**src/rtl/gcd_controlpath.sv**
```systemverilog
// Moore controller for the 16-bit repeated-subtraction GCD datapath.
// Adds a start/busy/done handshake, a subtraction counter and a runaway timeout.
module gcd_controlpath #(
    parameter int CNT_W    = 16,
    parameter int MAX_ITER = 65535
) (
    input  logic             i_clk,
    input  logic             i_rst,
    input  logic             i_start,
    input  logic             i_gt,
    input  logic             i_lt,
    input  logic             i_eq,
    output logic             o_LdA,
    output logic             o_LdB,
    output logic             o_sel1,
    output logic             o_sel2,
    output logic             o_sel_in,
    output logic             o_in_req_a,
    output logic             o_in_req_b,
    output logic             o_busy,
    output logic             o_done,
    output logic             o_error,
    output logic [CNT_W-1:0] o_iter_cnt
);

    typedef enum logic [2:0] {
        S_IDLE,
        S_LOAD_A,
        S_LOAD_B,
        S_CMP,
        S_SUB_A,
        S_SUB_B,
        S_DONE,
        S_ERR
    } state_t;

    localparam logic [CNT_W-1:0] LP_MAX_ITER = CNT_W'(MAX_ITER);

    state_t           r_state;
    state_t           w_nextState;
    logic [CNT_W-1:0] r_iterCnt;

    always_comb begin
        w_nextState = r_state;
        case (r_state)
            S_IDLE:   if (i_start) w_nextState = S_LOAD_A;
            S_LOAD_A: w_nextState = S_LOAD_B;
            S_LOAD_B: w_nextState = S_CMP;
            S_CMP: begin
                // Equality wins over the limit so a run converging on its last allowed step still completes.
                if (i_eq)                         w_nextState = S_DONE;
                else if (r_iterCnt == LP_MAX_ITER) w_nextState = S_ERR;
                else if (i_gt)                    w_nextState = S_SUB_A;
                else if (i_lt)                    w_nextState = S_SUB_B;
                else                              w_nextState = S_ERR;
            end
            S_SUB_A:  w_nextState = S_CMP;
            S_SUB_B:  w_nextState = S_CMP;
            S_DONE:   if (i_start) w_nextState = S_LOAD_A;
            S_ERR:    if (i_start) w_nextState = S_LOAD_A;
            default:  w_nextState = S_IDLE;
        endcase
    end

    // Outputs are registered from the next state, so they always equal a decode of r_state.
    always_ff @(posedge i_clk or posedge i_rst) begin
        if (i_rst) begin
            r_state    <= S_IDLE;
            r_iterCnt  <= '0;
            o_LdA      <= 1'b0;
            o_LdB      <= 1'b0;
            o_sel1     <= 1'b0;
            o_sel2     <= 1'b0;
            o_sel_in   <= 1'b0;
            o_in_req_a <= 1'b0;
            o_in_req_b <= 1'b0;
            o_busy     <= 1'b0;
            o_done     <= 1'b0;
            o_error    <= 1'b0;
        end else begin
            r_state    <= w_nextState;
            o_LdA      <= (w_nextState == S_LOAD_A) || (w_nextState == S_SUB_A);
            o_LdB      <= (w_nextState == S_LOAD_B) || (w_nextState == S_SUB_B);
            o_sel1     <= (w_nextState == S_SUB_B);
            o_sel2     <= (w_nextState == S_SUB_A);
            o_sel_in   <= (w_nextState == S_LOAD_A) || (w_nextState == S_LOAD_B);
            o_in_req_a <= (w_nextState == S_LOAD_A);
            o_in_req_b <= (w_nextState == S_LOAD_B);
            o_busy     <= (w_nextState == S_LOAD_A) || (w_nextState == S_LOAD_B) ||
                          (w_nextState == S_CMP)    || (w_nextState == S_SUB_A)  ||
                          (w_nextState == S_SUB_B);
            o_done     <= (w_nextState == S_DONE);
            o_error    <= (w_nextState == S_ERR);
            if (r_state == S_LOAD_A) begin
                r_iterCnt <= '0;
            end else if (((r_state == S_SUB_A) || (r_state == S_SUB_B)) &&
                         (r_iterCnt != LP_MAX_ITER)) begin
                r_iterCnt <= r_iterCnt + CNT_W'(1);
            end
        end
    end

    assign o_iter_cnt = r_iterCnt;

endmodule

```
**config.mk**
```make
export PLATFORM = ihp-sg13g2
export DESIGN_NAME = gcd_controlpath
export DESIGN_NICKNAME = d
export VERILOG_FILES = /design/src/rtl/gcd_controlpath.sv
export SDC_FILE = /design/constraint.sdc
export NUM_CORES = 1
export LEC_CHECK = 0
export ABC_AREA = 1
export BUFFER_PORTS_ARGS = -buffer_cell sg13g2_buf_2
export CORE_AREA = 25 25 125 128
export CTS_BUF_LIST = sg13g2_buf_4 sg13g2_buf_8
export DETAILED_ROUTE_END_ITERATION = 8
export DIE_AREA = 0 0 150 153
export SYNTH_ARGS = -nofsm -noshare
export SYNTH_HDL_FRONTEND = slang
export SYNTH_SLANG_ARGS = --single-unit
export TNS_END_PERCENT = 1
```
**constraint.sdc**
```tcl
create_clock -name i_clk -period 1.6 [get_ports i_clk]
set_input_delay 0.24 -clock i_clk [delete_from_list [all_inputs] [get_ports i_clk]]
set_output_delay 0.24 -clock i_clk [all_outputs]
set_load 0.05 [all_outputs]
```
=== Word-level counts from Yosys, hierarchy flattened ===
Cells that the tools add are included.

* Register bits: 29
* Input port bits: 6
* Output and inout port bits: 26
* Logic and storage cells: 49

* Add/sub/neg operators: 1
* Eq/ne operators: 16
* Mux-type cells: 8
* Reductions and logical operators: 12

{| class="wikitable"
|+ Operators with widths
! operator !! number
|-
| $mux 16 || 2
|-
| $eq 3x3->1 const B || 8
|-
| $add 16x1->16 const B || 1
|-
| $eq 16x16->1 const B || 1
|-
| $ne 16x16->1 const B || 1
|-
| $eq 3x2->1 const B || 4
|-
| $pmux 3 s4 || 1
|-
| $mux 2 || 4
|-
| $logic_or 1x1->1 || 7
|-
| $eq 3x1->1 const B || 2
|-
| $reduce_or 3->1 || 2
|-
| $logic_not 3->1 || 1
|-
| $mux 3 || 1
|-
| $reduce_bool 2->1 || 1
|-
| $logic_and 1x1->1 || 1
|}

=== Longest topological paths before layout ===
Gate-level depths: netlist of run 1.

* Word-level depth: 10
* Mapped depth: 11
* Gate-level depth less buffers: 11

=== Worst setup path before layout of run 1 ===
OpenSTA, ideal clock, no wires.

* Kind: register to register
* Start point: reg r_iterCnt[0] (netlist: o_iter_cnt[0])
* End point: reg o_LdA
* Setup time: 0.122 ns
* Arrival time: 1.165 ns
* Data required time: 1.478 ns
* Setup slack: 0.313 ns
* Cell stages (with the launch flop): 11
* Buffers on the path: 0
* Clock period less this slack: 1.287 ns
* Path through: dfrbpq_1 -> nand2_2 -> nor2_2 -> nand2_2 -> nor2b_2 -> nand3_1 -> nand2_2 -> nand2_2 -> nand2_2 -> nand3_1 -> nand2_1

* Word-level cells in the longest chain between the ends: 6
* Elaborated cells between the ends (all ways): 7
* Classes of those cells: 3 x eq/ne; 3 x mux; 1 x reduce/logical

{| class="wikitable"
|+ Ends and longest elaborated chain
! item !! line !! source
|-
| start: declaration || 41 || <nowiki>logic [CNT_W-1:0] r_iterCnt;</nowiki>
|-
| start signal: assignment || 98 || <nowiki>r_iterCnt <= r_iterCnt + CNT_W'(1);</nowiki>
|-
| $eq 16x16->1 * || 52 || <nowiki>else if (r_iterCnt == LP_MAX_ITER) w_nextState = S_ERR;</nowiki>
|-
| $mux 2 * || 52 ||
|-
| $mux 2 * || 51 || <nowiki>if (i_eq) w_nextState = S_DONE;</nowiki>
|-
| $pmux 3 s4 * || 45 || <nowiki>case (r_state)</nowiki>
|-
| net w_nextState[0] || 40 || <nowiki>state_t w_nextState;</nowiki>
|-
| $eq 3x1->1 or $eq 3x3->1 (tied branches) || 82 || <nowiki>o_LdA <= (w_nextState == S_LOAD_A) || (w_nextState == S_SUB_A);</nowiki>
|-
| $logic_or 1x1->1 * || 82 ||
|-
| end signal: assignment || 82 ||
|-
| end: declaration || 13 || <nowiki>output logic o_LdA,</nowiki>
|}

Mark *: on every way through the listed nets, which the timed path passes. The rest lies on a longest branch.
A chain may end at the register's enable or synchronous reset.

=== Worst setup path after layout of run 1 ===
* Start point: reg r_iterCnt[0] (netlist: o_iter_cnt[0])
* End point: reg r_iterCnt[3] (netlist: o_iter_cnt[3])

* Word-level cells in the longest chain between the ends: 3
* Elaborated cells between the ends (all ways): 6
* Classes of those cells: 1 x add/sub; 1 x eq/ne; 2 x mux; 2 x reduce/logical

{| class="wikitable"
|+ Ends and longest elaborated chain
! item !! line !! source
|-
| $add 16x1->16 or $ne 16x16->1 (tied branches) || 98, 97 ||
|-
| $mux 16 or $logic_and 1x1->1 (tied branches) || 96 || <nowiki>end else if (((r_state == S_SUB_A) || (r_state == S_SUB_B)) &&</nowiki>
|-
| $mux 16 or $reduce_bool 2->1 (tied branches) || n/a ||
|}

Parallel ways exist; a longest one is shown, timed or not. The select of a mux whose other input is x is not followed.

==> out/results.tsv, run 1 <==
metric	value	unit
Critical Path Start Type	flop	
Hold Vio Cnt, Final	0	
DPL Wire Length	3.70	mm
core box area	9770	um^2
setup TNS	0	ps
Tightest Hold Check Type	input port to flop	
Cells after Synth	159	
peak supply drop	0.00404	V
# clock sinks	29	
wire per inst	22.4	um
vias	1087	
Slew HR	0.887	
Post-Syn Area per Cell	15.4	um^2
max_cap viols	0	
min Tclk post-route	1300	ps
Reg clk slew, reported paths	40	ps
Post-DRT Antenna Nets	0	
CTS Buffer Depth	2	
CP Class	flop to flop	
largest net degree at the start of global routing	9	
die area	23000	um^2
Mapped Nets	165	
ANT cells	0	
cell taking the most area after synthesis	dfrbpq_1	
RSZ-0062 raised after global routing	false	
largest fanout on the critical path	7	
GP Congestion	0.504	
top-area cell type share of the netlist area	0.581	
Final nets	212	
Slew Limit Fails	0	
GRT overflow	0	
Rows	26	
post-synthesis sequential area ratio	0.581	
status	finished, final reports clean	
first-pass GRT wire length	7.17	mm
Slew @ Worst Pin	282	ps
period utilization	0.815	
Final Util	0.298	
DR iter-0 viols	78	
Setup crit end kind	flop	
antenna violations before repair	0	
arrival time worst endpoint	1400	ps
Worst-Skew Late Latency	220	ps
cts hold-fix bufs	0	
max-fanout violation count	0	
vias per cell	5.25	
Num CTS Buffers	9	
fmax	767	MHz
share of cells above drive strength 1	0.242	
Crit path required time	1690	ps
GRT Total Usage	0.0294	
Worst R2R Setup Slack	300	ps
Area contributors post-synth	dfrbpq_1, nand2_1, nor2_1	
DR pass1 iterations	4	
Max Clock Skew	3.97	ps
tap cells	0	
FF+latch count, synth	29	
boundary pin count	32	
die width	150	um
Post-Syn Area	2450	um^2
Syn-to-layout area delta	19.0	%
final setup fails	0	
drt total wl	4.64	mm
DR DRC count	0	
PwrDens	781	nW/um^2
CTS root buffer	buf_4	
Syn. warnings	1	
number of library cell types mapped by synthesis	20	
CTS resizes	0	
post-CTS setup buffer count	0	
Leak Pwr	438	nW
Die H	153	um
effective utilization at floorplan	0.250	
input/output buffers	31	
vias in the first global route	1104	
CTS tree	built	
number of H-tree levels	3	
==> layout make-up <==
cell class / count / area, um^2
multi-input combinational: 102 / 867
fill: 670 / 6850
timing repair buffer: 38 / 332
clock buffer: 9 / 131
sequential: 29 / 1420
inverter: 26 / 143
clock inverter: 3 / 16.3
==> registers in the layout (all words and copies together), names as in the netlist <==
signal,flops
o_iter_cnt,16
o_LdB,1
o_LdA,1
o_error,1
o_sel1,1
o_busy,1
o_done,1
o_sel2,1
o_sel_in,1
r_state,3
o_in_req_b,1
o_in_req_a,1
==> cells in the final DEF, fill, tap and decap left out, drive strengths merged <==
| cell type | n |
|---|---|
| inv | 29 |
| nor2b | 2 |
| and3 | 1 |
| a21oi | 8 |
| nand4 | 1 |
| o21ai | 3 |
| nand3 | 7 |
| dfrbpq | 29 |
| a21o | 1 |
| nand2 | 34 |
| nor3 | 13 |
| buf | 47 |
| xnor2 | 2 |
| nor2 | 28 |
| nor4 | 1 |
| nand2b | 1 |
==> power by group <==
group	internal [mW]	switching [mW]	total (mW)
clock	0.211	0.174	0.385
sequential	1.20	0.0456	1.25
combinational	0.174	0.465	0.640
==> metrics by stage <==
| stage | hold slack, ps | std cells | setup WS [ps] | power (mW) | instance area (um^2) |
|---|---|---|---|---|---|
| after floorplan | 379 | 159 | 313 | 1.72 | 2450 |
| after global placement | 294 | 195 | 314 | 1.91 | 2760 |
| after detailed placement | 307 | 195 | 317 | 1.91 | 2760 |
| after CTS | 268 | 207 | 293 | 2.30 | 2910 |
| after global routing | 277 | 207 | 140 | 2.40 | 2910 |
| final | 283 | 207 | 296 | 2.27 | 2910 |
==> cells in the mapped netlist <==
| library cell | n |
|---|---|
| dfrbpq_1 | 29 |
| nand2_1 | 27 |
| nor2_1 | 27 |
| inv_1 | 25 |
| nor3_1 | 13 |
| a21oi_1 | 8 |
| nand2_2 | 7 |
| nand3_1 | 7 |
| o21ai_1 | 3 |
| buf_1 | 2 |
| xnor2_1 | 2 |
| a21o_1 | 1 |
| and3_1 | 1 |
| inv_2 | 1 |
| nand2b_1 | 1 |
| nand4_1 | 1 |
| nor2_2 | 1 |
| nor2b_1 | 1 |
| nor2b_2 | 1 |
| nor4_1 | 1 |
==> cells by family after synthesis <==
| kind of cell | synth area share |
|---|---|
| buffers and inverters | 0.0645 |
| AOI/OAI and AO/OA | 0.0460 |
| DFF | 0.581 |
| and+or+nand+nor | 0.297 |
| xor gates and xnor gates | 0.0119 |
==> critical path, cell delays in order, from the launching register on <==
cell,delay [ps]
dfrbpq_1,220
nand2_2,70
nor2_2,110
nand2_2,100
nor2b_2,80
nand3_1,200
nand2_2,130
inv_2,90
a21o_1,120
a21oi_1,60
==> path summary, 6_finish.rpt <==
check	start	to	cells after the start
setup reg to reg	o_iter_cnt[0]	o_iter_cnt[3]	9
hold / removal	i_eq	r_state[0]	4
hold reg to reg	o_iter_cnt[13]	o_iter_cnt[13]	2
min in group asynchronous	i_rst	o_iter_cnt[0]	2
setup / recovery	o_iter_cnt[0]	o_iter_cnt[3]	9
max in group asynchronous	i_rst	o_sel2	4
==> metal layers <==
layer   wire (um)  part of all wire  track usage  up-vias
Metal2       2600              0.56       0.0733      461
Metal5          0                 0            0        -
Metal4         41            0.0088            0        0
Metal1          -                 -            -      616
Metal3       1990              0.43       0.0467       10
Power figures use the tool's default switching activity.
==> run 2, diff against run 1 <==
ABC_AREA = 0   (was 1)
CORE_AREA = 25 25 126 129   (was 25 25 125 128)
DIE_AREA = 0 0 151 154   (was 0 0 150 153)
clock period = 1.2 ns   (was 1.6 ns; I/O delays follow)
==> run 2 against run 1 <==
- core utilization rose by 0.71 points
- highest routed layer unchanged
- total power rose by 32%
- critical endpoint is now o_iter_cnt[12]
- clock skew rose by 2.5 ps
==> out/results.tsv, run 2 <==
metric	value	unit
fmax	854	MHz
largest net degree at the start of global routing	9	
Setup crit end kind	flop	
worst hold margin	186	ps
final setup fails	0	
Post-DRT Antenna Nets	0	
drt total wl	4.91	mm
antenna violations before repair	0	
effective utilization at floorplan	0.242	
worst path bufs/invs	1	
Slew Limit Fails	0	
RSZ-0062 raised after global routing	true	
Synth top cells by count	dfrbpq_1, nor2_1, a21oi_1	
Post-Syn Area per Cell	17.7	um^2
cts hold-fix bufs	0	
Rows	27	
Reg power frac	0.556	
number of library cell types mapped by synthesis	27	
top-area cell type share of the netlist area	0.573	
DR iter-0 viols	78	
slowest CP cell	nor4_1	
vias in the first global route	1202	
min Tclk post-route	1170	ps
Slew HR	0.910	
commonest non-fill, non-tap cell in the layout	buf_2	
largest family of logic cells by synthesized area	simple AND/OR/NAND/NOR gates	
Final nets	211	
# clock sinks	29	
arrival time worst endpoint	1280	ps
CTS Buffer Depth	2	
Slew @ Worst Pin	226	ps
FF+latch count, synth	29	
proportion of synthesized area in mux cells	0	
Net Sw Power	849	uW
Mapped Nets	146	
GRT Total Usage	0.0308	
clock share of power	0.179	
Hold Vio Cnt, Final	0	
Critical Path, Cell by Cell	nand4_1, buf_1, nor4_1, and3_1, xnor2_1, nor2_1	
Syn-to-layout area delta	26.1	%
most common cell in the netlist	dfrbpq_1	
Reg clk slew, reported paths	40	ps
most frequent cells in the layout	buf_2, buf_1, dfrbpq_1	
GRT overflow	0	
largest fanout on the critical path	4	
Primary FF master, synth	dfrbpq_1	
Cells after Synth	140	
DR DRC count	0	
first-pass GRT wire length	7.62	mm
max reg flops	16	
Internal Pwr Total	2.15	mW
Final Util	0.305	
CP Class	flop to flop	
ANT cells	0	
input/output buffers	31	
PwrDens	960	nW/um^2
CTS root buffer	buf_4	
max-fanout violation count	0	
peak supply drop	0.00420	V
vias per cell	5.50	
Critical Path Start Type	flop	
share of cells above drive strength 1	0.271	
Die H	154	um
post-synthesis sequential area ratio	0.573	
CTS tree	built	
post-synthesis compound-gate area fraction	0.0769	
vias	1155	
die area	23300	um^2
Num CTS Buffers	9	
pre-CTS setup slack	3.50	ps
Area contributors post-synth	dfrbpq_1, nor2_1, xnor2_1	
Setup WS post-layout	28.4	ps
Syn. warnings	1	
core box area	10200	um^2
Post-Syn Area	2480	um^2
GP Congestion	0.459	
number of H-tree levels	3	
xor/xnor cell area share of the yosys netlist	0.0586	
die width	151	um
DR pass1 iterations	4	
Sw Share	0.283	
Crit path max-delay family	simple AND/OR/NAND/NOR gates	
period utilization	0.976	
post-synthesis simple-gate area fraction	0.261	
setup TNS	0	ps
Max Clock Skew	6.42	ps
wire per inst	23.4	um
boundary pin count	32	
Comb pwr share	0.265	
cell taking the most area after synthesis	dfrbpq_1	
status	finished, final reports clean	
tap cells	0	
DPL Wire Length	3.96	mm
largest stage delay on the critical path	230	ps
Crit path required time	1310	ps
max_cap viols	0	
Tightest Hold Check Type	input port to flop	
Leak Pwr	455	nW
Worst-Skew Late Latency	220	ps
==> run 2: cell types whose count changed after synthesis, sizes merged, moves of 3 or more <==
cell and delta:
or3 +3, o21ai +3, and2 +5, nor2 -10
or2 +3, xnor2 +7, a21oi +3, inv -17
nor3 -6, nand2b +3, nand2 -27
==> run 2: kinds of logic after synthesis <==
kind of cell | count (synthesis)
AND/OR/NAND/NOR | 69
buffers and inverters | 12
flip-flops | 29
AO/OA/AOI/OAI | 20
XOR/XNOR | 10
==> run 2: through the flow <==
stage,power [mW],instances,cell area [um^2]
global placement,2.48,191,2920
finish,3.00,210,3120
CTS,3.03,208,3100
detailed placement,2.49,191,2920
global route,3.17,210,3120
floorplan,2.23,140,2490
==> run 2: cell type report <==
type / instances / area (um^2)
fill: 699 / 7110
sequential: 29 / 1440
multi-input combinational: 99 / 987
timing repair buffer: 57 / 481
clock buffer: 9 / 131
inverter: 9 / 49.0
clock inverter: 7 / 38.1
==> run 2: worst register-to-register path: cells and delay by family (launching register included) <==
kind,cells,stage delay (ps)
AND/OR/NAND/NOR,4,640
flip-flops,1,210
buffers and inverters,1,130
XOR/XNOR,1,90
==> run 2: layer usage <==
layer   GRT usage  wire (um)  up-vias
Metal1          -          -      636
Metal5          0          0        -
Metal2     0.0770       2660      503
Metal3     0.0485       2140       16
Metal4   0.000585        110        0
==> run 2: power groups by stage <==
stage | Combinational [mW] | Clock, mW | Sequential, mW
6_report | 0.795 | 0.536 | 1.67
5_1_grt | 0.882 | 0.603 | 1.68
4_1_cts | 0.812 | 0.552 | 1.66
3_5_place_dp | 0.813 | 0 | 1.68
3_3_place_gp | 0.807 | 0 | 1.68
2_1_floorplan | 0.317 | 0 | 1.92
==> run 2: worst paths after layout <==
| kind | start | end | slack, ps | cells past startpoint |
|---|---|---|---|---|
| worst max-delay path | o_iter_cnt[9] | o_iter_cnt[12] | 30 | 6 |
| worst min-delay path | i_gt | o_sel1 | 190 | 3 |
| worst max register to register | o_iter_cnt[9] | o_iter_cnt[12] | 30 | 6 |
| worst min register to register | o_iter_cnt[15] | o_iter_cnt[15] | 330 | 2 |
| max in group asynchronous | i_rst | o_sel2 | 590 | 3 |
| min in group asynchronous | i_rst | r_state[1] | 310 | 2 |
==> run 2: repair_timing <==
item	4_1_cts	5_1_grt
pin swaps	1	2
gates resized for setup	0	3
cloned	0	0
endpoints found under the setup margin	1	10
setup buffers	1	2
==> run 3, diff against run 2 <==
--- a/config.mk
+++ b/config.mk
@@ -10,4 +10,5 @@
 export CORE_AREA = 25 25 126 129
 export CTS_BUF_LIST = sg13g2_buf_4 sg13g2_buf_8
+export CTS_CLUSTER_SIZE = 4
 export DETAILED_ROUTE_END_ITERATION = 8
 export DIE_AREA = 0 0 151 154
==> constraint.sdc (replaced) <==
create_clock -name i_clk -period 1.2 [get_ports i_clk]
set_input_delay 0.06 -clock i_clk [delete_from_list [all_inputs] [get_ports i_clk]]
set_output_delay 0.06 -clock i_clk [all_outputs]
set_load 0.05 [all_outputs]
==> run 3 against run 2 <==
- maximum frequency increased by 2.2%
- highest routed layer unchanged
- sequential cell count is the same
- setup slack improved by 26 ps
- total power decreased by 0.16%
- final cell count increased by 0.95%
- clock skew increased by 1.3 ps
- die area stayed put
- worst hold slack worse by 120 ps
- global-route usage is essentially flat
- wire length down 0.65%
==> out/results.tsv, run 3 (same netlist as run 2, synthesis figures left out) <==
metric	value	unit
Crit path required time	1300	ps
Critical Path Start Type	flop	
Hold EP	o_sel1	
vias per cell	5.42	
tap cells	0	
effective utilization at floorplan	0.242	
PwrDens	954	nW/um^2
Die H	154	um
CTS Buffer Depth	2	
input/output buffers	31	
Slew Limit Fails	0	
share of cells above drive strength 1	0.264	
WHS Path Cells	3	
Tightest Hold Check Type	input port to flop	
wire per inst	23.0	um
cts hold-fix bufs	0	
CTS root buffer	buf_4	
Leak Pwr	450	nW
period utilization	0.955	
Worst R2R Setup Slack	50	ps
reg-to-reg endpoint	o_iter_cnt[14]	
FF-to-FF path depth	5	
routed length on Metal4	47	um
Setup crit end kind	flop	
Metal3 wire len	2.13	mm
Critical Path, Cell by Cell	nand4_1, or2_2, nor4_2, and4_1, nor3_1	
commonest non-fill, non-tap cell in the layout	buf_2	
fill count	715	
vias	1150	
worst path bufs/invs	0	
drt total wl	4.88	mm
max-fanout violation count	0	
min Tclk post-route	1150	ps
Max Clock Skew	7.68	ps
die area	23300	um^2
reg2reg start	o_iter_cnt[1]	
vias in the first global route	1201	
core box area	10200	um^2
DR pass1 iterations	4	
Slew @ Worst Pin	224	ps
boundary pin count	32	
# clock sinks	29	
Reg clk slew, reported paths	40	ps
Post-DRT Antenna Nets	0	
arrival time worst endpoint	1250	ps
die width	151	um
ANT cells	0	
max_cap viols	0	
DPL Wire Length	3.92	mm
Final nets	213	
largest fanout on the critical path	5	
hold_sp	i_gt	
max reg flops	16	
DR iter-0 viols	54	
largest net degree at the start of global routing	9	
GRT overflow	0	
Crit path max-delay family	simple AND/OR/NAND/NOR gates	
most frequent cells in the layout	buf_2, buf_1, dfrbpq_1	
fmax	873	MHz
CP Class	flop to flop	
wl on Metal2	2.70	mm
Final Util	0.307	
final setup fails	0	
largest stage delay on the critical path	230	ps
Slew HR	0.911	
antenna violations before repair	0	
first-pass GRT wire length	7.53	mm
RSZ-0062 raised after global routing	true	
Num CTS Buffers	9	
slowest CP cell	nor4_2	
Hold Vio Cnt, Final	0	
peak supply drop	0.00471	V
status	finished, final reports clean	
number of H-tree levels	3	
GRT Total Usage	0.0305	
Rows	27	
DR DRC count	0	
worst hold margin	63.0	ps
CTS tree	built	
Worst-Skew Late Latency	220	ps
Syn-to-layout area delta	26.6	%
GP Congestion	0.459	
-- run 3: changes by cell type in the layout (fill, tap and decap cells not counted), sizes merged --
| cell | delta |
|---|---|
| buf | +2 |
-- run 3: through the flow --
| stage | setup WS, ps | std cells | power, mW | instance area [um^2] | setup TNS [ps] |
|---|---|---|---|---|---|
| after detailed placement | 3.28 | 192 | 2.49 | 2930 | 0 |
| after global routing | -29.4 | 212 | 3.16 | 3140 | -54.2 |
| after CTS | 22.2 | 208 | 3.03 | 3100 | 0 |
| after floorplan | -51.6 | 140 | 2.23 | 2490 | -65.7 |
| after global placement | 53.9 | 192 | 2.48 | 2930 | 0 |
| final | 54.0 | 212 | 2.99 | 3140 | 0 |
-- run 3: layer usage --
metal   track usage  vias to the layer above  part of all wire
Metal5            0                        -                 0
Metal4            0                        0            0.0096
Metal1            -                      639                 -
Metal2       0.0783                      501              0.55
Metal3       0.0470                       10              0.44
-- run 3: how the worst max path moves through the flow --
stage | startpoint | endpoint | slack [ps] | depth (start not counted)
2_1_floorplan | o_iter_cnt[4] | o_iter_cnt[14] | -50 | 5
3_3_place_gp | o_iter_cnt[3] | o_iter_cnt[14] | 50 | 5
3_5_place_dp | o_iter_cnt[3] | o_iter_cnt[14] | 3 | 5
4_1_cts | o_iter_cnt[3] | o_iter_cnt[14] | 20 | 5
5_1_grt | o_iter_cnt[1] | o_iter_cnt[14] | -30 | 5
6_report | o_iter_cnt[1] | o_iter_cnt[14] | 50 | 5
-- run 3: timing repair --
| action | 4_1_cts | 5_1_grt |
|---|---|---|
| endpoints found under the hold margin | 0 | 0 |
| setup buffers | 0 | 4 |
| endpoints found under the setup margin | 1 | 8 |
| pin swaps | 1 | 5 |
| resized for setup | 0 | 3 |
-- run 3: cell type report --
| class | count | area (um^2) | share of cell area |
|---|---|---|---|
| Sequential cell | 29 | 1440 | 0.457 |
| Inverter | 9 | 49.0 | 0.0156 |
| Clock inverter | 7 | 38.1 | 0.0121 |
| Multi-Input combinational cell | 99 | 991 | 0.316 |
| Timing Repair Buffer | 59 | 495 | 0.158 |
| Clock buffer | 9 | 131 | 0.0416 |
-- run 3: tightest hold or removal path, cell delays in order --
cell and delay, ps:
buf_2 70, or2_1 90, nor2_1 30
-- run 3: power by group --
part / switching (mW) / total (mW) / internal [mW]
registers: 0.0743 / 1.67 / 1.59
clock network: 0.239 / 0.531 / 0.291
logic: 0.528 / 0.795 / 0.267
